The PDK used here is IHP SG13G2 with a modified .lib file: the timing, capacitance and power values were changed, while the .lef, .gds and wire RC files are unchanged. All results below are for the modified .lib, and differ from what the original PDK gives.

[config.mk]
export PLATFORM = ihp-sg13g2
export DESIGN_NAME = l1_rd_resp
export DESIGN_NICKNAME = d
export VERILOG_FILES = /design/src/rtl/l1_rd_resp.sv
export SDC_FILE = /design/constraint.sdc
export NUM_CORES = 1
export LEC_CHECK = 0
export BUFFER_PORTS_ARGS = -buffer_cell sg13g2_buf_1
export CAP_MARGIN = 10
export CORE_MARGIN = 17
export CORE_UTILIZATION = 54
export CTS_CLUSTER_DIAMETER = 30
export CTS_CLUSTER_SIZE = 4
export DETAILED_ROUTE_END_ITERATION = 8
export GPL_ROUTABILITY_DRIVEN = 0
export LIB_FILES = /design/modified/sg13g2_stdcell_typ_1p20V_25C.lib
export PLACE_DENSITY_LB_ADDON = 0.12
export SLEW_MARGIN = 25
export SYNTH_ARGS = -nofsm -noshare
export SYNTH_HDL_FRONTEND = slang
export SYNTH_SLANG_ARGS = --single-unit
[constraint.sdc]
create_clock -name clk -period 1.31 [get_ports clk]
set_input_delay 0.0655 -clock clk [delete_from_list [all_inputs] [get_ports clk]]
set_output_delay 0.0655 -clock clk [all_outputs]
set_load 0.01 [all_outputs]
[src/rtl/l1_rd_resp.sv]
// L1 read-port response stage: issues BRAM reads for accepted addresses and returns tagged data
// in accept order, with a credit counter reserving FIFO space for every in-flight read.
module l1_rd_resp #(
    parameter int unsigned nstrms       = 64,
    parameter int unsigned nstrms_width = $clog2(nstrms),
    parameter int unsigned ptr_width    = 1,
    parameter int unsigned data_width   = 64,
    parameter int unsigned bram_lat     = 2,
    parameter int unsigned fifo_depth   = 4
) (
    input  logic                              clk,
    input  logic                              reset,
    input  logic                              i_addr_v,
    output logic                              i_addr_r,
    input  logic [ptr_width-1:0]              i_addr_ptr,
    input  logic [nstrms_width-1:0]           i_addr_sid,
    output logic                              o_bram_re,
    output logic [nstrms_width+ptr_width-1:0] o_bram_addr,
    input  logic [data_width-1:0]             i_bram_data,
    output logic                              o_rd_v,
    input  logic                              o_rd_r,
    output logic [data_width-1:0]             o_rd_data,
    output logic [nstrms_width-1:0]           o_rd_sid,
    output logic                              o_idle
);
    localparam int unsigned CntW = $clog2(fifo_depth + 1);
    localparam int unsigned PtrW = (fifo_depth > 1) ? $clog2(fifo_depth) : 1;
    localparam logic [CntW-1:0] CreditMax = CntW'(fifo_depth);
    localparam logic [PtrW-1:0] PtrLast   = PtrW'(fifo_depth - 1);

    logic [CntW-1:0]         r_credit;
    logic [CntW-1:0]         r_count;
    logic [PtrW-1:0]         r_wptr;
    logic [PtrW-1:0]         r_rptr;
    logic [bram_lat-1:0]     r_pipe_v;
    logic [nstrms_width-1:0] r_pipe_sid [bram_lat];
    logic [nstrms_width-1:0] r_fifo_sid [fifo_depth];
    logic [data_width-1:0]   r_fifo_data [fifo_depth];

    logic w_accept;
    logic w_pop;
    logic w_wr;

    function automatic logic [PtrW-1:0] ptr_inc(input logic [PtrW-1:0] p);
        return (p == PtrLast) ? '0 : p + PtrW'(1);
    endfunction

    assign i_addr_r    = (r_credit != '0) & ~reset;
    assign w_accept    = i_addr_v & i_addr_r;
    assign o_bram_re   = w_accept;
    assign o_bram_addr = {i_addr_sid, i_addr_ptr};
    assign o_rd_v      = (r_count != '0) & ~reset;
    assign w_pop       = o_rd_v & o_rd_r;
    assign w_wr        = r_pipe_v[bram_lat-1];
    assign o_rd_data   = r_fifo_data[r_rptr];
    assign o_rd_sid    = r_fifo_sid[r_rptr];
    assign o_idle      = (r_credit == CreditMax) & ~reset;

    // A credit is taken at accept and returned only at pop, so the FIFO can never overflow.
    always_ff @(posedge clk) begin
        if (reset) begin
            r_credit <= CreditMax;
        end else if (w_accept && !w_pop) begin
            r_credit <= r_credit - CntW'(1);
        end else if (w_pop && !w_accept) begin
            r_credit <= r_credit + CntW'(1);
        end
    end

    always_ff @(posedge clk) begin
        if (reset) begin
            r_pipe_v <= '0;
        end else begin
            r_pipe_v[0] <= w_accept;
            for (int i = 1; i < bram_lat; i++) begin
                r_pipe_v[i] <= r_pipe_v[i-1];
            end
        end
    end

    always_ff @(posedge clk) begin
        r_pipe_sid[0] <= i_addr_sid;
        for (int i = 1; i < bram_lat; i++) begin
            r_pipe_sid[i] <= r_pipe_sid[i-1];
        end
    end

    always_ff @(posedge clk) begin
        if (reset) begin
            r_count <= '0;
            r_wptr  <= '0;
            r_rptr  <= '0;
        end else begin
            if (w_wr) begin
                r_wptr <= ptr_inc(r_wptr);
            end
            if (w_pop) begin
                r_rptr <= ptr_inc(r_rptr);
            end
            if (w_wr && !w_pop) begin
                r_count <= r_count + CntW'(1);
            end else if (w_pop && !w_wr) begin
                r_count <= r_count - CntW'(1);
            end
        end
    end

    always_ff @(posedge clk) begin
        if (w_wr) begin
            r_fifo_sid[r_wptr]  <= r_pipe_sid[bram_lat-1];
            r_fifo_data[r_wptr] <= i_bram_data;
        end
    end

endmodule

[ihp-sg13g2_excerpts/config.mk]
# Excerpt of ihp-sg13g2/config.mk
# The design's config.mk overrides what is set with ?=.
export DONT_USE_CELLS += \
sg13g2_lgcp_1 \
sg13g2_sighold \
sg13g2_slgcp_1 \
sg13g2_dfrbp_2
export IO_PLACER_V ?= Metal2
export IO_PLACER_H ?= Metal3
export CORE_MARGIN ?= 17.5
export PLACE_DENSITY ?= 0.65
export MIN_ROUTING_LAYER    ?= Metal2
export MAX_ROUTING_LAYER    ?= Metal5
[ihp-sg13g2_excerpts/tech.lef]
# Excerpt of ihp-sg13g2/lef/sg13g2_tech.lef
LAYER Metal1
  TYPE ROUTING ;
  DIRECTION HORIZONTAL ;
  PITCH 0.42 ;
  WIDTH 0.16 ;
END Metal1
LAYER Metal2
  TYPE ROUTING ;
  DIRECTION VERTICAL ;
  PITCH 0.48 ;
  WIDTH 0.20 ;
END Metal2
LAYER Metal3
  TYPE ROUTING ;
  DIRECTION HORIZONTAL ;
  PITCH 0.42 ;
  WIDTH 0.20 ;
END Metal3
LAYER Metal4
  TYPE ROUTING ;
  DIRECTION VERTICAL ;
  PITCH 0.48 ;
  WIDTH 0.20 ;
END Metal4
LAYER Metal5
  TYPE ROUTING ;
  DIRECTION HORIZONTAL ;
  PITCH 0.42 ;
  WIDTH 0.20 ;
END Metal5
# Excerpt of ihp-sg13g2/lef/sg13g2_stdcell.lef
SITE CoreSite
  CLASS CORE ;
  SIZE 0.48 BY 3.78 ;
END CoreSite
[ihp-sg13g2_excerpts/setRC.tcl]
# Excerpt of ihp-sg13g2/setRC.tcl
# Resistance in kohm and capacitance in pF, per um of wire. Final timing uses extracted values instead.
set_layer_rc -layer Metal2 -resistance 2.53519E-03 -capacitance 1.69121E-04
set_layer_rc -layer Metal3 -resistance 1.54329E-03 -capacitance 1.82832E-04
set_layer_rc -layer Metal4 -resistance 6.31424E-04 -capacitance 1.66454E-04
set_layer_rc -layer Metal5 -resistance 6.84051E-04 -capacitance 8.57431E-05
set_wire_rc -signal -resistance 2.07259E-03 -capacitance 1.73072E-04
set_wire_rc -clock -resistance 2.48603E-03 -capacitance 1.44812E-04
[ihp-sg13g2_excerpts/modified/cells.lib]
/* Modified .lib (not the original IHP SG13G2 values) */
/* Excerpt of the modified library that the flow read. Cells: for some kinds of gate, the type with
   the most instances after synthesis of the first run. Some cells of the worst setup path after
   layout of the first run are included. Some of that path's arcs have their delay table, with only
   the index points near the path's slews and loads. Where several tables fit an arc's edges, the
   slowest sets its delay; tables that set no delay on this path are left out. Further tables are
   examples, with their first few index points only. Everything else is left out. */
/* /design/modified/sg13g2_stdcell_typ_1p20V_25C.lib (modified) */
library (sg13g2_stdcell_typ_1p20V_25C) {
  delay_model : table_lookup;
  capacitive_load_unit (1,pf);
  leakage_power_unit : "1pW";
  time_unit : "1ns";
  voltage_unit : "1V";
  nom_voltage : 1.2;
  power_lut_template (POWER_7x7ds1) {
    variable_1 : input_transition_time;
    variable_2 : total_output_net_capacitance;
  }
  lu_table_template (TIMING_DELAY_7x7ds1) {
    variable_1 : input_net_transition;
    variable_2 : total_output_net_capacitance;
  }
  power_lut_template (passive_POWER_7x1ds1) {
    variable_1 : input_transition_time;
  }
  cell (sg13g2_a21oi_1) {
    area : 9.072;
    cell_leakage_power : 164.847;
    pin (Y) {
      direction : "output";
      function : "!((A1*A2)+B1)";
      timing () {
        related_pin : "A1";
        timing_sense : negative_unate;
        timing_type : combinational;
        cell_rise (TIMING_DELAY_7x7ds1) {
          index_1 ("0.0186, 0.0966, 0.174");
          index_2 ("0.001, 0.0234, 0.039");
          values ( \
            "0.0375282, 0.142962, 0.214989", \
            "0.0581182, 0.16893, 0.241295", \
            "0.0693893, 0.190762, 0.264048" \
          );
        }
      }
    }
    pin (A1) {
      direction : "input";
      capacitance : 0.00310434;
      rise_capacitance : 0.0030755;
      fall_capacitance : 0.00313318;
    }
    pin (A2) {
      direction : "input";
      capacitance : 0.00314097;
      rise_capacitance : 0.00318869;
      fall_capacitance : 0.00309325;
    }
    pin (B1) {
      direction : "input";
      capacitance : 0.00296464;
      rise_capacitance : 0.00303726;
      fall_capacitance : 0.00289202;
    }
  }
  cell (sg13g2_and4_1) {
    area : 14.5152;
    cell_leakage_power : 241.535;
    pin (X) {
      direction : "output";
      function : "(A*B*C*D)";
      timing () {
        related_pin : "A";
        timing_sense : positive_unate;
        timing_type : combinational;
        cell_rise (TIMING_DELAY_7x7ds1) {
          index_1 ("0.0186, 0.0966");
          index_2 ("0.001, 0.0234");
          values ( \
            "0.126299, 0.218282", \
            "0.159685, 0.252428" \
          );
        }
      }
    }
    pin (A) {
      direction : "input";
      capacitance : 0.00199061;
      rise_capacitance : 0.00197938;
      fall_capacitance : 0.00200184;
    }
    pin (B) {
      direction : "input";
      capacitance : 0.00209646;
      rise_capacitance : 0.00212542;
      fall_capacitance : 0.0020675;
    }
    pin (C) {
      direction : "input";
      capacitance : 0.0020926;
      rise_capacitance : 0.00212937;
      fall_capacitance : 0.00205582;
    }
    pin (D) {
      direction : "input";
      capacitance : 0.00209929;
      rise_capacitance : 0.00214399;
      fall_capacitance : 0.00205457;
    }
  }
  cell (sg13g2_buf_1) {
    area : 7.2576;
    pin (X) {
      direction : "output";
      function : "A";
      timing () {
        related_pin : "A";
        timing_sense : positive_unate;
        timing_type : combinational;
        cell_fall (TIMING_DELAY_7x7ds1) {
          index_1 ("0.0186, 0.0966, 0.174");
          index_2 ("0.001, 0.0234");
          values ( \
            "0.0389967, 0.0798393", \
            "0.0632562, 0.105181", \
            "0.0780115, 0.120963" \
          );
        }
      }
    }
    pin (A) {
      direction : "input";
      capacitance : 0.00185598;
      rise_capacitance : 0.00188004;
      fall_capacitance : 0.00183192;
    }
  }
  cell (sg13g2_buf_2) {
    area : 9.072;
    cell_leakage_power : 197.884;
    pin (X) {
      direction : "output";
      function : "A";
      timing () {
        related_pin : "A";
        timing_sense : positive_unate;
        timing_type : combinational;
        cell_rise (TIMING_DELAY_7x7ds1) {
          index_1 ("0.0186, 0.0966, 0.174");
          index_2 ("0.001, 0.0468, 0.078");
          values ( \
            "0.0414905, 0.0933895, 0.125776", \
            "0.0691962, 0.121895, 0.154246", \
            "0.0871224, 0.140917, 0.173318" \
          );
        }
      }
      internal_power () {
        related_pin : "A";
        rise_power (POWER_7x7ds1) {
          index_1 ("0.0186, 0.0966, 0.174");
          index_2 ("0.001, 0.0468, 0.078");
          values ( \
            "0.012919, 0.0142301, 0.0142513", \
            "0.0125669, 0.0135453, 0.0138686", \
            "0.0126673, 0.0131993, 0.0133347" \
          );
        }
      }
    }
    pin (A) {
      direction : "input";
      capacitance : 0.00214779;
      rise_capacitance : 0.00218366;
      fall_capacitance : 0.00211193;
    }
  }
  cell (sg13g2_buf_4) {
    area : 14.5152;
    pin (X) {
      direction : "output";
      function : "A";
      timing () {
        related_pin : "A";
        timing_sense : positive_unate;
        timing_type : combinational;
        cell_rise (TIMING_DELAY_7x7ds1) {
          index_1 ("0.0966, 0.174");
          index_2 ("0.001, 0.0936");
          values ( \
            "0.0832959, 0.140122", \
            "0.105131, 0.163787" \
          );
        }
      }
    }
    pin (A) {
      direction : "input";
      capacitance : 0.00303576;
      rise_capacitance : 0.00316454;
      fall_capacitance : 0.00290699;
    }
  }
  cell (sg13g2_dfrbpq_1) {
    area : 48.9888;
    cell_leakage_power : 536.042;
    pin (Q) {
      direction : "output";
      function : "IQ";
      timing () {
        related_pin : "CLK";
        timing_sense : non_unate;
        timing_type : rising_edge;
        cell_rise (TIMING_DELAY_7x7ds1) {
          index_1 ("0.0186, 0.0966");
          index_2 ("0.001, 0.0234, 0.039");
          values ( \
            "0.107855, 0.152874, 0.182762", \
            "0.133779, 0.179194, 0.209162" \
          );
        }
      }
    }
    pin (CLK) {
      direction : "input";
      capacitance : 0.00207726;
      rise_capacitance : 0.00222701;
      fall_capacitance : 0.00190255;
      internal_power () {
        rise_power (passive_POWER_7x1ds1) {
          index_1 ("0.0186, 0.0966");
          values ( \
            "0.0160179, 0.0154577" \
          );
        }
      }
    }
    pin (D) {
      direction : "input";
      capacitance : 0.00106471;
      rise_capacitance : 0.00105715;
      fall_capacitance : 0.00107229;
    }
    pin (RESET_B) {
      direction : "input";
      capacitance : 0.00381499;
      rise_capacitance : 0.00382244;
      fall_capacitance : 0.00380879;
    }
    ff (IQ,IQN) {
      clear : "RESET_B'";
      clocked_on : "CLK";
      next_state : "D";
    }
  }
  cell (sg13g2_inv_1) {
    area : 5.4432;
    cell_leakage_power : 78.124;
    pin (Y) {
      direction : "output";
      function : "!(A)";
      timing () {
        related_pin : "A";
        timing_sense : negative_unate;
        timing_type : combinational;
        cell_rise (TIMING_DELAY_7x7ds1) {
          index_1 ("0.0186, 0.0966, 0.174");
          index_2 ("0.001, 0.0234");
          values ( \
            "0.0183026, 0.0755582", \
            "0.0354517, 0.113367", \
            "0.0440188, 0.143317" \
          );
        }
      }
    }
    pin (A) {
      direction : "input";
      capacitance : 0.00286745;
      rise_capacitance : 0.0029192;
      fall_capacitance : 0.00281571;
    }
  }
  cell (sg13g2_mux2_1) {
    area : 18.144;
    cell_leakage_power : 246.339;
    pin (X) {
      direction : "output";
      function : "(!S*A0)+(S*A1)";
      internal_power () {
        related_pin : "S";
        rise_power (POWER_7x7ds1) {
          index_1 ("0.0186, 0.0966, 0.174");
          index_2 ("0.001, 0.0234, 0.039");
          values ( \
            "0.0114367, 0.0119163, 0.0119509", \
            "0.0113216, 0.0117769, 0.0118505", \
            "0.0112823, 0.0116484, 0.011726" \
          );
        }
      }
    }
    pin (A0) {
      direction : "input";
      capacitance : 0.00255811;
      rise_capacitance : 0.00259717;
      fall_capacitance : 0.00251903;
    }
    pin (A1) {
      direction : "input";
      capacitance : 0.00265384;
      rise_capacitance : 0.00269275;
      fall_capacitance : 0.00261493;
    }
    pin (S) {
      direction : "input";
      capacitance : 0.00464629;
      rise_capacitance : 0.00468886;
      fall_capacitance : 0.00460371;
    }
  }
  cell (sg13g2_mux4_1) {
    area : 38.1024;
    pin (X) {
      direction : "output";
      function : "(A0*(!S0*!S1))+(A1*(S0*!S1))+(A2*(!S0*S1))+(A3*(S0*S1))";
      timing () {
        related_pin : "S0";
        timing_sense : negative_unate;
        timing_type : combinational;
        when : "(A2 * !A3 * S1)";
        cell_fall (TIMING_DELAY_7x7ds1) {
          index_1 ("0.0186, 0.0966");
          index_2 ("0.001, 0.0234, 0.039");
          values ( \
            "0.21237, 0.300599, 0.344445", \
            "0.255527, 0.343602, 0.387566" \
          );
        }
      }
    }
    pin (A0) {
      direction : "input";
      capacitance : 0.00255981;
      rise_capacitance : 0.00259981;
      fall_capacitance : 0.00251981;
    }
    pin (A1) {
      direction : "input";
      capacitance : 0.00253896;
      rise_capacitance : 0.00257651;
      fall_capacitance : 0.00250142;
    }
    pin (A2) {
      direction : "input";
      capacitance : 0.00255857;
      rise_capacitance : 0.00259698;
      fall_capacitance : 0.00252016;
    }
    pin (A3) {
      direction : "input";
      capacitance : 0.00261539;
      rise_capacitance : 0.00265272;
      fall_capacitance : 0.00257804;
    }
    pin (S0) {
      direction : "input";
      capacitance : 0.00758888;
      rise_capacitance : 0.00904421;
      fall_capacitance : 0.00613355;
    }
    pin (S1) {
      direction : "input";
      capacitance : 0.00461661;
      rise_capacitance : 0.00466744;
      fall_capacitance : 0.00456578;
    }
  }
  cell (sg13g2_nand3b_1) {
    area : 12.7008;
    cell_leakage_power : 153.357;
    pin (Y) {
      direction : "output";
      function : "!(!A_N*B*C)";
      timing () {
        related_pin : "A_N";
        timing_sense : positive_unate;
        timing_type : combinational;
        cell_rise (TIMING_DELAY_7x7ds1) {
          index_1 ("0.0186, 0.0966, 0.174");
          index_2 ("0.001, 0.0234, 0.039");
          values ( \
            "0.0461226, 0.10038, 0.136779", \
            "0.0742115, 0.129, 0.165522", \
            "0.0920497, 0.14721, 0.18378" \
          );
        }
      }
    }
    pin (A_N) {
      direction : "input";
      capacitance : 0.00240036;
      rise_capacitance : 0.00243272;
      fall_capacitance : 0.002368;
    }
    pin (B) {
      direction : "input";
      capacitance : 0.00321094;
      rise_capacitance : 0.00332509;
      fall_capacitance : 0.00309677;
    }
    pin (C) {
      direction : "input";
      capacitance : 0.00322903;
      rise_capacitance : 0.00336004;
      fall_capacitance : 0.00309801;
    }
  }
  cell (sg13g2_nor2_1) {
    area : 7.2576;
    cell_leakage_power : 82.0943;
    pin (Y) {
      direction : "output";
      function : "!(A+B)";
      timing () {
        related_pin : "A";
        timing_sense : negative_unate;
        timing_type : combinational;
        cell_rise (TIMING_DELAY_7x7ds1) {
          index_1 ("0.0186, 0.0966");
          index_2 ("0.001, 0.0234, 0.039");
          values ( \
            "0.0415284, 0.171188, 0.260069", \
            "0.0649545, 0.202, 0.29118" \
          );
        }
      }
    }
    pin (A) {
      direction : "input";
      capacitance : 0.00228051;
      rise_capacitance : 0.00225914;
      fall_capacitance : 0.00230189;
    }
    pin (B) {
      direction : "input";
      capacitance : 0.00218929;
      rise_capacitance : 0.00224458;
      fall_capacitance : 0.00213401;
    }
  }
  cell (sg13g2_o21ai_1) {
    area : 9.072;
    cell_leakage_power : 154.501;
    pin (Y) {
      direction : "output";
      function : "!((A1+A2)*B1)";
      timing () {
        related_pin : "A1";
        timing_sense : negative_unate;
        timing_type : combinational;
        cell_rise (TIMING_DELAY_7x7ds1) {
          index_1 ("0.0186, 0.0966");
          index_2 ("0.001, 0.0234");
          values ( \
            "0.0441154, 0.147594", \
            "0.0629299, 0.168981" \
          );
        }
      }
    }
    pin (A1) {
      direction : "input";
      capacitance : 0.00343898;
      rise_capacitance : 0.00353346;
      fall_capacitance : 0.0033445;
    }
    pin (A2) {
      direction : "input";
      capacitance : 0.00340741;
      rise_capacitance : 0.00359809;
      fall_capacitance : 0.00321673;
    }
    pin (B1) {
      direction : "input";
      capacitance : 0.00327382;
      rise_capacitance : 0.00336561;
      fall_capacitance : 0.00318203;
    }
  }
  cell (sg13g2_or3_2) {
    area : 14.5152;
    cell_leakage_power : 131.196;
    pin (X) {
      direction : "output";
      function : "(A+B+C)";
      timing () {
        related_pin : "A";
        timing_sense : positive_unate;
        timing_type : combinational;
        cell_rise (TIMING_DELAY_7x7ds1) {
          index_1 ("0.0186, 0.0966");
          index_2 ("0.001, 0.0468, 0.078");
          values ( \
            "0.0580856, 0.115538, 0.149801", \
            "0.0922311, 0.150235, 0.184399" \
          );
        }
      }
    }
    pin (A) {
      direction : "input";
      capacitance : 0.00209441;
      rise_capacitance : 0.00210112;
      fall_capacitance : 0.00208769;
    }
    pin (B) {
      direction : "input";
      capacitance : 0.00204245;
      rise_capacitance : 0.00207063;
      fall_capacitance : 0.00201427;
    }
    pin (C) {
      direction : "input";
      capacitance : 0.00194134;
      rise_capacitance : 0.00202095;
      fall_capacitance : 0.00186172;
    }
  }
  cell (sg13g2_tiehi) {
    area : 7.2576;
    cell_leakage_power : 97.551;
    pin (L_HI) {
      direction : "output";
      function : "1";
    }
  }
  cell (sg13g2_xnor2_1) {
    area : 14.5152;
    cell_leakage_power : 151.918;
    pin (Y) {
      direction : "output";
      function : "!(A^B)";
      timing () {
        related_pin : "A";
        timing_sense : non_unate;
        timing_type : combinational;
        cell_rise (TIMING_DELAY_7x7ds1) {
          index_1 ("0.0186, 0.0966");
          index_2 ("0.001, 0.0234, 0.039");
          values ( \
            "0.0364454, 0.124898, 0.185152", \
            "0.0548983, 0.146451, 0.206949" \
          );
        }
      }
    }
    pin (A) {
      direction : "input";
      capacitance : 0.00444121;
      rise_capacitance : 0.00446743;
      fall_capacitance : 0.00441499;
    }
    pin (B) {
      direction : "input";
      capacitance : 0.00401976;
      rise_capacitance : 0.00403659;
      fall_capacitance : 0.00400294;
    }
  }
}
# results with the modified .lib
# Word level (Yosys, flattened, before mapping)
# Memories as Yosys holds them, arrays and structs flattened. A register that Yosys moved wholly into a read port is not among the register bits.
# Index checks and enable logic that the tools add are counted.
[totals]
regBits = 12
mem_bits_rw = 292
input_bits = 75
out_inout_bits = 81
word_cells = 46
n_memories = 3
[memory_table]
columns = ["name", "words", "width", "read_ports", "rd_ports_with_merged_regs", "wr", "line_no", "text"]
rows = [
  ["r_fifo_data", 4, 64, 1, 1, 1, "38", "logic [data_width-1:0] r_fifo_data [fifo_depth];"],
  ["r_fifo_sid", 4, 6, 1, 1, 1, "37", "logic [nstrms_width-1:0] r_fifo_sid [fifo_depth];"],
  ["r_pipe_sid", 2, 6, 2, 0, 2, "36", "logic [nstrms_width-1:0] r_pipe_sid [bram_lat];"],
]
[op_classes]
addsub = 6
n_eq_ne = 3
mux = 12
bitwise = 6
reduce_logical = 11
[ops]
columns = ["cell", "n"]
rows = [
  ["2-bit two-way mux", 6],
  ["3-bit two-way mux", 4],
  ["3-bit by 1-bit adder with 3-bit output, second input constant", 2],
  ["3-bit nonzero test", 2],
  ["3-bit by 1-bit subtractor with 3-bit output, second input constant", 2],
  ["1-bit bitwise AND", 5],
  ["2-bit by 1-bit adder with 2-bit output, second input constant", 2],
  ["2-bit equality test, second input constant", 2],
  ["1-bit logical AND", 4],
  ["2-bit nonzero test", 2],
  ["3-bit equality test, second input constant", 1],
  ["1-bit zero test", 3],
  ["1-bit two-way mux", 2],
  ["1-bit NOT", 1],
]

# Depth between registers and ports, before layout
# Gate-level depths: netlist of the first run.
[depth]
ltp_word = 7
depth_mapped = 6
mapped_depth_nobuf = 4

# Worst setup path after synthesis of the first run
# No wires, ideal clock.
[synth_path]
path_type = "reg2reg"
start = "register r_pipe_v[1]"
end = "memory r_fifo_sid[0][0] (netlist name)"
setup_time_ns = 0.084
t_arrival_ns = 0.631
required_ns = 1.226
setup_slack_ns = 0.594
stages_incl_launch_ff = 7
n_path_buf = 3
cell_sequence = "dfrbpq_1 > buf_4 > inv_1 > nor3_1 > buf_2 > buf_8 > mux2_1"
[synth_via]
elab_chain_cells = 2
[synth_lines]
columns = ["item", "line_no", "text"]
rows = [
  ["start, declared", "35", "logic [bram_lat-1:0] r_pipe_v;"],
  ["start signal, assigned by index", "76", "r_pipe_v[i] <= r_pipe_v[i-1];"],
  ["1-bit two-way mux", "109", "if (w_wr) begin"],
  ["1-bit two-way mux (not written as such)", "110", "r_fifo_sid[r_wptr] <= r_pipe_sid[bram_lat-1];"],
  ["end, declared", "37", ""],
]
# No other way between the ends.

# Use of the excerpt's cells after synthesis of the first run
[synth_cells_by_type]
columns = ["cell_type", "n", "total_area_um2"]
rows = [
  ["dfrbpq_1", 306, 14990.6],
  ["mux2_1", 283, 5134.8],
  ["mux4_1", 70, 2667.2],
  ["buf_2", 27, 244.9],
  ["buf_1", 19, 137.9],
  ["nor2_1", 17, 123.4],
  ["inv_1", 6, 32.7],
  ["xnor2_1", 4, 58.1],
  ["o21ai_1", 3, 27.2],
  ["buf_4", 2, 29.0],
  ["nand3b_1", 2, 25.4],
  ["a21oi_1", 2, 18.1],
  ["and4_1", 1, 14.5],
  ["or3_2", 1, 14.5],
  ["tiehi", 1, 7.3],
  ["other types (16)", 44, 698.5],
  ["total", 788, 24224.0],
]

# Worst setup path after layout of the first run, arc by arc
# With extracted wires. A load is pins plus wire; the timer also models wire resistance, so a delay can differ from the table's value at that load.
[layout_launch]
path_type = "reg2out"
launch_clock_arrival_ns = 0.2542
[layout_arcs]
columns = ["cell_type", "pins", "edges", "wire_delay_in_ns", "input_slew_ns", "fanout", "load_pF", "arc_delay_ns", "out_arrival_ns"]
rows = [
  ["dfrbpq_1", "CLK -> Q", "rise -> rise", 0.0000, 0.0132, 5, 0.0206, 0.1453, 0.3996],
  ["buf_2", "A -> X", "rise -> rise", 0.0001, 0.0627, 8, 0.0682, 0.1312, 0.5308],
  ["buf_2", "A -> X", "rise -> rise", 0.0007, 0.1074, 6, 0.0635, 0.1414, 0.6729],
  ["buf_4", "A -> X", "rise -> rise", 0.0010, 0.1005, 7, 0.0828, 0.1336, 0.8074],
  ["mux4_1", "S0 -> X", "rise -> fall", 0.0021, 0.0725, 1, 0.0077, 0.2685, 1.0780],
  ["buf_1", "A -> X", "fall -> fall", 0.0001, 0.0556, 1, 0.0126, 0.0719, 1.1500],
]
[layout_capture]
t_arrival_ns = 1.1502
required_ns = 1.2445
setup_slack_ns = 0.0943

# results with the modified .lib
==> metrics.csv, run 1 <==
stage;metric;value;unit
synth;post-synth top area cell;dfrbpq_1;
cts;clock root cell;buf_8;
setup_path;R2R Setup Slk;0.26;ns
routing;Metal4 WL post-DR;332;um
finish;Ant. Diodes;0;
die;Chip Width;246;um
die;tap cells;0;
sta;unrepaired setup endpoints after global routing;no;
finish;layout cell share with drive strength beyond 1;0.121;
cts;Worst-path clk slew;0.01;ns
sta;Fin Setup TNS;0;ns
routing;DR WL Metal3;18100;um
sta;Worst Tran Pin Value;0.304;ns
synth;Netlist cell types;31;
global_routing;largest net degree at the start of global routing;17;
pwr;Lkg Pwr;1.34;uW
synth;most frequent cell after synthesis;dfrbpq_1;
sta;Slew headroom;0.879;
finish;post-route cell area;33800;sq um
synth;largest cells by area after synthesis;dfrbpq_1, mux2_1, mux4_1;
setup_path;Critical Path Sink Type;output pin;
setup_path;Reg2Reg Depth;4;
cts;TritonCTS clock tree;built;
sta;final hold slack;0.0140;ns
sta;Worst Skew;0.00403;ns
sta;final setup fails;0;
setup_path;CP arrival;1.15;ns
outcome;status;finished with violations;
die;total I/O pin count;156;
cts;latest clock arrival within the worst-skew pair;0.26;ns
synth;predominant post-synthesis flop cell;dfrbpq_1;
min_path;beginning of the worst hold path;i_bram_data[24];
flow_run;Max Cap Violations;0;
global_routing;Total GRT Usage;0.0898;
global_routing;first-pass GRT wire length;63800;um
global_routing;vias in the first global route;8931;
finish;Area Overhead vs Synth;39.4;%
global_routing;initial antenna violation count;0;
placement;HPWL Detailed;29500;um
synth;cells after synthesis;788;
min_path;WHS Endpoint;r_fifo_data[2][24];
setup_path;r2r endpoint;r_fifo_data[2][37];
sta;Fin. Hold Viols;0;
cts;CTS buffer count;109;
min_path;hold depth;2;
cts;setup bufs post-CTS;0;
routing;Routed WL;41300;um
sta;Peak Freq;0.823;GHz
routing;DRT antenna net count;0;
sta;Tcrit/Tclk final;0.928;
routing;Avg WL per Cell;28.0;um
synth;Seq cells post-synth;306;
routing;DRC errors left;0;
setup_path;Crit Path Max Fanout;8;
global_routing;total grt overflow;0;
sta;minimum clock period;1.22;ns
outcome;failing checks;max-fanout violations;
routing;DRT Metal2 WL;22800;um
sta;Pins Over Slew Limit;0;
cts;clock sink total;306;
die;Initial Util;0.552;
routing;Pre-Repair DR Iteration Count;7;
placement;number of port buffers;153;
synth;sequential share of the synthesized area;0.619;
min_path;Hold Path Class;primary input to register;
setup_path;worst r2r src;r_pipe_v[1];
finish;Final #Nets;1498;
placement;Placed Area;27400;sq um
setup_path;critical path class;register to output pin;
die;die footprint;60400;sq um
synth;post-synthesis area per instance;30.7;sq um
cts;worst-case clock buffer depth;3;
sta;max-fanout violation count;1;
synth;share of Yosys cell area claimed by the top area cell type;0.619;
synth;Post-synth top cells;dfrbpq_1, mux2_1, mux4_1, buf_2, buf_1;
routing;routed vias;7840;
routing;Iteration-0 DRC Markers;263;
pwr;P per Cell Area;1360;nW/um^2
synth;Post-Synthesis Cell Area;24200;sq um
die;CORE AREA;43900;sq um
cts;H-tree lvl count;4;
pwr;VDD IR-drop max;16.5;mV
die;Rows;55;
setup_path;CP startpoint kind;register;
routing;via/cell ratio;5.32;
synth;Synth warnings;1;
setup_path;Crit path required time;1.24;ns
finish;final design utilization;0.769;
die;Die Height;246;um
kinds of logic (layout without fill, tap and decap cells):
| logic type | Yosys count | after routing | share of synthesized area |
|---|---|---|---|
| multiplexers | 354 | 354 | 0.323 |
| other | 1 | 306 | 0.000300 |
| AO/OA/AOI/OAI | 8 | 8 | 0.00344 |
| AND/OR/NAND/NOR | 41 | 41 | 0.0154 |
| flip-flops | 306 | 306 | 0.619 |
| buffers and inverters | 71 | 451 | 0.0349 |
| XOR/XNOR | 7 | 7 | 0.00419 |
per-layer routing:
layer / share of wire / global-route usage / vias to the layer above
Metal1: - / - / 4270
Metal2: 0.55 / 0.225 / 3533
Metal3: 0.44 / 0.144 / 37
Metal4: 0.0080 / 0 / 0
Metal5: 0 / 0 / -
timing repair:
item                                    CTS  global route
endpoints found under the setup margin    0             7
hold endpoints to repair                113             7
gates resized for setup                   0             1
hold buffers                             42             5
critical path: stages (launching register included):
cell and delay [ns]:
dfrbpq_1 0.15, buf_2 0.13, buf_2 0.14, buf_4 0.13, mux4_1 0.27, buf_1 0.07
sequential cells by signal (all words and copies together) (netlist names), named ones only:
signal,cells
r_fifo_data,256
r_fifo_sid,24
r_pipe_sid,12
r_count,3
r_credit,3
r_pipe_v,2
r_rptr,2
r_wptr,2
layout by cell type (no fill, tap or decap), types with 3 or more instances in the layout:
cell           instances
inv_1                  6
xnor2_1                4
nor3_1                 4
dfrbpq_1             306
buf_16               112
buf_2                 46
tiehi                306
mux2_1               283
nor2b_1                5
o21ai_1                3
buf_4                 15
mux4_1                70
xor2_1                 3
buf_1                224
nor2_1                17
dlygate4sd3_1         47
area by class of cell:
type / count / area, sq um
Inverter: 6 / 32.7
Tie cell: 306 / 2220
Multi-Input combinational cell: 410 / 8380
Fill cell: 1556 / 10200
Sequential cell: 306 / 15000
Clock buffer: 161 / 5620
Timing Repair Buffer: 284 / 2520
metrics by stage:
stage / total power (uW) / setup slack, ns / instances
final: 45900 / 0.0943 / 1473
after global routing: 46800 / 0.00765 / 1473
after CTS: 46000 / 0.0268 / 1468
after detailed placement: 24600 / 0.199 / 1265
after global placement: 24600 / 0.194 / 1265
after floorplan: 23600 / 0.594 / 1093
power by group:
group	switching, uW	internal, uW	total, uW
Sequential	520	21000	21500
Clock	3550	17700	21200
Combinational	980	2120	3100
worst max path at each step:
stage	start	end	slack (ns)	cells past startpoint
2_1_floorplan	r_pipe_v[1]	r_fifo_sid[0][0]	0.59	6
3_3_place_gp	r_wptr[1]	r_fifo_data[2][37]	0.19	4
3_5_place_dp	r_wptr[0]	r_fifo_data[2][37]	0.20	4
4_1_cts	register	o_rd_data[50]	0.03	5
5_1_grt	register	o_rd_data[45]	0.008	5
6_report	register	o_rd_data[45]	0.09	5
(Power assumes the default switching activity.)
==> run 2: changes to the inputs <==
--- a/config.mk
+++ b/config.mk
@@ -8,7 +8,7 @@
 export BUFFER_PORTS_ARGS = -buffer_cell sg13g2_buf_1
 export CAP_MARGIN = 10
 export CORE_MARGIN = 17
-export CORE_UTILIZATION = 54
+export CORE_UTILIZATION = 35
 export CTS_CLUSTER_DIAMETER = 30
 export CTS_CLUSTER_SIZE = 4
 export DETAILED_ROUTE_END_ITERATION = 8
# results with the modified .lib
==> metrics.csv, run 2 (synthesis gave the netlist of run 1 again) <==
stage;metric;value;unit;change
global_routing;Metal3 GRT Util;0.112;;-0.0320
global_routing;vias in the first global route;9144;;+2.4%
pwr;VDD IR-drop max;19.6;mV;+19%
sta;Slew headroom;0.900;;+0.0211
sta;Peak Freq;0.849;GHz;+3.2%
routing;DRT antenna net count;0;;unchanged
setup_path;critical path class;register to output pin;;
pwr;total power;49300;uW;+7.6%
routing;Iteration-0 DRC Markers;195;;-26%
global_routing;largest net degree at the start of global routing;17;;unchanged
routing;routed vias;7824;;-0.20%
global_routing;first-pass GRT wire length;66100;um;+3.5%
die;Initial Util;0.354;;-0.198
die;Chip Width;297;um;+21%
cts;clock sink total;306;;unchanged
pwr;Lkg Pwr;3.73;uW;+180%
global_routing;busiest layer in global routing;Metal2;;
setup_path;Critical Path Sink Type;output pin;;
global_routing;Metal4 usage in global routing;0;;unchanged
finish;Area Overhead vs Synth;45.2;%;
cts;worst-case clock buffer depth;3;;unchanged
finish;most flop-heavy register;r_fifo_data;;
finish;layout cell share with drive strength beyond 1;0.151;;+0.0298
finish;most frequent cells in the layout;tiehi, dfrbpq_1, mux2_1;;
finish;biggest regs;r_fifo_data: 256 flops, r_fifo_sid: 24 flops, r_pipe_sid: 12 flops;;
outcome;failing checks;max-fanout violations;;
outcome;status;finished with violations;;
global_routing;total grt overflow;0;;unchanged
cts;H-tree lvl count;4;;unchanged
placement;number of port buffers;153;;unchanged
setup_path;Reg2Reg Depth;5;;+1
setup_path;R2R Setup Slk;0.32;ns;+0.06 ns
sta;final hold slack;0.0316;ns;+0.0176 ns
sta;Fin. Hold Viols;0;;unchanged
sta;Tcrit/Tclk final;0.899;;-0.0291
pwr;P per Cell Area;1400;nW/um^2;+3.3%
cts;clock root cell;buf_8;;
cts;CTS buffer count;126;;+16%
setup_path;CP startpoint kind;register;;
global_routing;initial antenna violation count;0;;unchanged
flow_run;Max Cap Violations;0;;unchanged
global_routing;GRT Metal2 Usage;0.150;;-0.0749
setup_path;Crit Path Max Fanout;8;;unchanged
finish;most common cell after layout, fill and taps aside;tiehi;;
finish;Ant. Diodes;0;;unchanged
setup_path;Crit path required time;1.24;ns;about the same
die;CORE AREA;68500;sq um;+56%
routing;Pre-Repair DR Iteration Count;4;;-3
sta;max-fanout violation count;1;;unchanged
finish;Final #Nets;1535;;+2.5%
die;Rows;69;;+25%
sta;Worst Tran Pin Value;0.251;ns;-0.0528 ns
cts;latest clock arrival within the worst-skew pair;0.27;ns;about the same
routing;Routed WL;42400;um;+2.9%
routing;via/cell ratio;5.10;;-4.1%
min_path;hold depth;2;;unchanged
routing;Avg WL per Cell;27.7;um;-1.2%
sta;final setup fails;0;;unchanged
routing;DRC errors left;0;;unchanged
sta;unrepaired setup endpoints after global routing;no;;
die;Die Height;297;um;+21%
setup_path;CP arrival;1.11;ns;-0.04 ns
finish;max reg flops;256;;unchanged
sta;Fin Setup TNS;0;ns;unchanged
cts;Worst-path clk slew;0.01;ns;about the same
die;tap cells;0;;unchanged
finish;Post-Layout Cell Count;1533;;+4.1%
min_path;Hold Path Class;primary input to register;;
sta;Worst Skew;0.00499;ns;+0.000960 ns
sta;minimum clock period;1.18;ns;-0.0381 ns
global_routing;Total GRT Usage;0.0644;;-0.0254
sta;Pins Over Slew Limit;0;;unchanged
die;die footprint;88300;sq um;+46%
cts;TritonCTS clock tree;built;;
placement;HPWL Detailed;30500;um;+3.3%
die;total I/O pin count;156;;unchanged
placement;placed cell count;1263;;-0.16%
==> run 2: metal layers <==
layer	wire length [um]	part of all wire
Metal5	0	0
Metal4	41	0.00097
Metal3	19800	0.47
Metal2	22600	0.53
==> run 2: per-stage QoR <==
stage          utilization  setup slack [ns]  area [sq um]
2_1_floorplan            -             0.594         26400
3_3_place_gp         0.400            0.0420         27400
3_5_place_dp         0.400            0.0557         27400
4_1_cts              0.513            0.0501         35100
5_1_grt              0.514          0.000539         35200
6_report             0.514             0.132         35200
==> run 2: final timing paths <==
path,startpoint,endpoint
worst min-delay path,i_bram_data[13],r_fifo_data[1][13]
worst max register to register,r_pipe_v[1],r_fifo_data[0][62]
worst min register to register,r_pipe_sid[0][2],r_pipe_sid[0][8]
worst max-delay path,register,o_rd_data[35]
==> run 2: layout make-up <==
class,instances,area [sq um]
clock buffers,201,6660
fillers,3615,33300
inverters,6,32.7
multi-input cells,410,8390
flip-flops and latches,306,15000
tie cells,306,2220
repair buffers,304,2880
==> run 2: critical path: stages (launching register included) <==
cell and delay [ns]:
dfrbpq_2 0.17, buf_1 0.10, buf_2 0.16, mux4_1 0.34
buf_1 0.08
==> run 2: repair_timing <==
item / in CTS / in global routing
endpoints found under the setup margin: 8 / 13
hold buffers: 68 / 1
cloned: 0 / 0
hold endpoints to repair: 237 / 2
resized for setup: 1 / 1
setup buffers: 0 / 0
==> run 2: power by group <==
| part | switching [uW] | total [uW] | internal (uW) |
|---|---|---|---|
| sequential | 468 | 21500 | 21000 |
| combinational | 977 | 3140 | 2170 |
| clock | 3930 | 24700 | 20800 |
==> run 3: changes to the inputs <==
--- a/config.mk
+++ b/config.mk
@@ -15,6 +15,7 @@
 export GPL_ROUTABILITY_DRIVEN = 0
 export LIB_FILES = /design/modified/sg13g2_stdcell_typ_1p20V_25C.lib
 export PLACE_DENSITY_LB_ADDON = 0.12
+export RECOVER_POWER = 50
 export SLEW_MARGIN = 25
 export SYNTH_ARGS = -nofsm -noshare
 export SYNTH_HDL_FRONTEND = slang
# results with the modified .lib
==> metrics.csv, run 3 (synthesis gave the netlist of run 1 again) <==
stage;metric;value;unit;change
cts;CTS buffer count;126;;unchanged
setup_path;Critical-path top delay cell;mux4_1;;
sta;Tcrit/Tclk final;0.899;;about the same
die;total I/O pin count;156;;unchanged
finish;Area Overhead vs Synth;45.1;%;about the same
routing;routed vias;7805;;-0.24%
placement;Placed Area;27400;sq um;unchanged
setup_path;CP startpoint kind;register;;
cts;clock root cell;buf_8;;
sta;Peak Freq;0.849;GHz;about the same
setup_path;Crit path required time;1.24;ns;about the same
sta;Fin Setup TNS;0;ns;unchanged
cts;H-tree lvl count;4;;unchanged
setup_path;Crit Path Max Fanout;8;;unchanged
routing;DRT antenna net count;0;;unchanged
global_routing;vias in the first global route;9144;;unchanged
setup_path;Max stage delay on crit path;0.34;ns;about the same
setup_path;CP top delay family;buffers and inverters;;
die;Chip Width;297;um;unchanged
global_routing;first-pass GRT wire length;66100;um;unchanged
sta;Slew headroom;0.880;;-0.0198
routing;Avg WL per Cell;27.7;um;about the same
die;CORE AREA;68500;sq um;unchanged
setup_path;critical path class;register to output pin;;
finish;layout cell share with drive strength beyond 1;0.143;;-0.00783
sta;final setup fails;0;;unchanged
pwr;VDD IR-drop max;19.6;mV;about the same
routing;DRT Metal2 WL;22600;um;about the same
pwr;P per Cell Area;1400;nW/um^2;about the same
finish;biggest regs;r_fifo_data: 256 flops, r_fifo_sid: 24 flops, r_pipe_sid: 12 flops;;
finish;Ant. Diodes;0;;unchanged
routing;Pre-Repair DR Iteration Count;4;;unchanged
setup_path;WP buf/inv;3;;unchanged
die;tap cells;0;;unchanged
cts;worst-case clock buffer depth;3;;unchanged
sta;Worst Tran Pin Value;0.301;ns;+0.0496 ns
min_path;beginning of the worst hold path;i_bram_data[13];;
global_routing;largest net degree at the start of global routing;17;;unchanged
routing;Iteration-0 DRC Markers;198;;+1.5%
die;die footprint;88300;sq um;unchanged
routing;Routed WL;42400;um;about the same
min_path;hold depth;2;;unchanged
setup_path;worst r2r src;r_pipe_v[1];;
cts;Worst-path clk slew;0.01;ns;about the same
outcome;status;finished with violations;;
placement;HPWL Detailed;30500;um;unchanged
setup_path;Reg2Reg Depth;5;;unchanged
sta;max-fanout violation count;1;;unchanged
global_routing;initial antenna violation count;0;;unchanged
finish;most frequent cells in the layout;tiehi, dfrbpq_1, mux2_1;;
finish;most common cell after layout, fill and taps aside;tiehi;;
setup_path;R2R Setup Slk;0.29;ns;-0.03 ns
die;Rows;69;;unchanged
setup_path;CP Cell Sequence;buf_1 > buf_2 > mux4_1 > buf_1;;
sta;Worst Skew;0.00499;ns;-0.00000267 ns
outcome;failing checks;max-fanout violations;;
setup_path;r2r endpoint;r_fifo_data[0][7];;
flow_run;Max Cap Violations;0;;unchanged
routing;via/cell ratio;5.09;;-0.24%
setup_path;Critical Path Sink Type;output pin;;
sta;Pins Over Slew Limit;0;;unchanged
sta;unrepaired setup endpoints after global routing;no;;
pwr;Lkg Pwr;3.73;uW;about the same
routing;DR WL Metal3;19800;um;-0.10%
cts;TritonCTS clock tree;built;;
finish;most flop-heavy register;r_fifo_data;;
finish;max reg flops;256;;unchanged
finish;Final #Nets;1535;;unchanged
cts;latest clock arrival within the worst-skew pair;0.27;ns;about the same
sta;minimum clock period;1.18;ns;+0.000411 ns
die;Initial Util;0.354;;unchanged
global_routing;total grt overflow;0;;unchanged
cts;clock sink total;306;;unchanged
routing;DRC errors left;0;;unchanged
setup_path;CP most frequent cell;buf_1;;
setup_path;CP arrival;1.11;ns;about the same
min_path;Hold Path Class;primary input to register;;
routing;Metal4 WL post-DR;33;um;-20%
sta;Fin. Hold Viols;0;;unchanged
global_routing;Total GRT Usage;0.0644;;unchanged
placement;number of port buffers;153;;unchanged
die;Die Height;297;um;unchanged
finish;post-route cell area;35100;sq um;about the same
min_path;WHS Endpoint;r_fifo_data[1][13];;
==> run 3: power by group <==
| group | switching [uW] | internal, uW |
|---|---|---|
| clock | 3930 | 20800 |
| sequential | 468 | 21000 |
| combinational | 977 | 2160 |
| total | 5370 | 44000 |
==> run 3: worst max path at each step <==
stage	to	cells past startpoint	startpoint	slack (ns)
floorplan	r_fifo_sid[0][0]	6	r_pipe_v[1]	0.59
CTS	r_fifo_data[0][35]	4	r_wptr[1]	0.05
global route	o_rd_data[35]	4	register	0.0005
finish	o_rd_data[35]	4	register	0.13
detailed placement	r_fifo_data[0][28]	5	r_pipe_v[1]	0.06
global placement	r_fifo_data[0][32]	5	r_pipe_v[1]	0.04
==> run 3: worst register-to-register path: cells and delay by family, from the launching register on <==
| family | cells | stage delay, ns |
|---|---|---|
| AND/OR/NAND/NOR | 1 | 0.18 |
| buffers and inverters | 3 | 0.41 |
| multiplexers | 1 | 0.21 |
| flip-flops | 1 | 0.13 |
==> run 3: routing by layer <==
| layer | vias to the layer above | GRT usage | share of wire |
|---|---|---|---|
| Metal1 | 4393 | - | - |
| Metal2 | 3407 | 0.150 | 0.53 |
| Metal3 | 5 | 0.112 | 0.47 |
| Metal4 | 0 | 0 | 0.00078 |
| Metal5 | - | 0 | 0 |
==> run 3: layout make-up <==
class	count	area, sq um
flip-flops and latches	306	15000
tie cells	306	2220
clock buffers	201	6660
fillers	3616	33300
inverters	6	32.7
repair buffers	304	2860
multi-input cells	410	8380
==> run 3: per-stage QoR <==
step                      utilization  total power [uW]  hold slack [ns]  std cells  setup WS (ns)
after global routing            0.513             50500          0.00299       1533       0.000539
after global placement          0.400             24600            0.125       1263         0.0420
after floorplan                     -             23600           0.0877       1093          0.594
final                           0.513             49300           0.0314       1533          0.132
after detailed placement        0.400             24600            0.127       1263         0.0557
after CTS                       0.513             49600         0.000307       1532         0.0501
==> run 3: what timing repair did <==
action,4_1_cts,5_1_grt
resized for setup,1,1
hold buffers,68,1
hold endpoints to repair,237,2
setup endpoints to repair,8,13
setup buffers,0,0
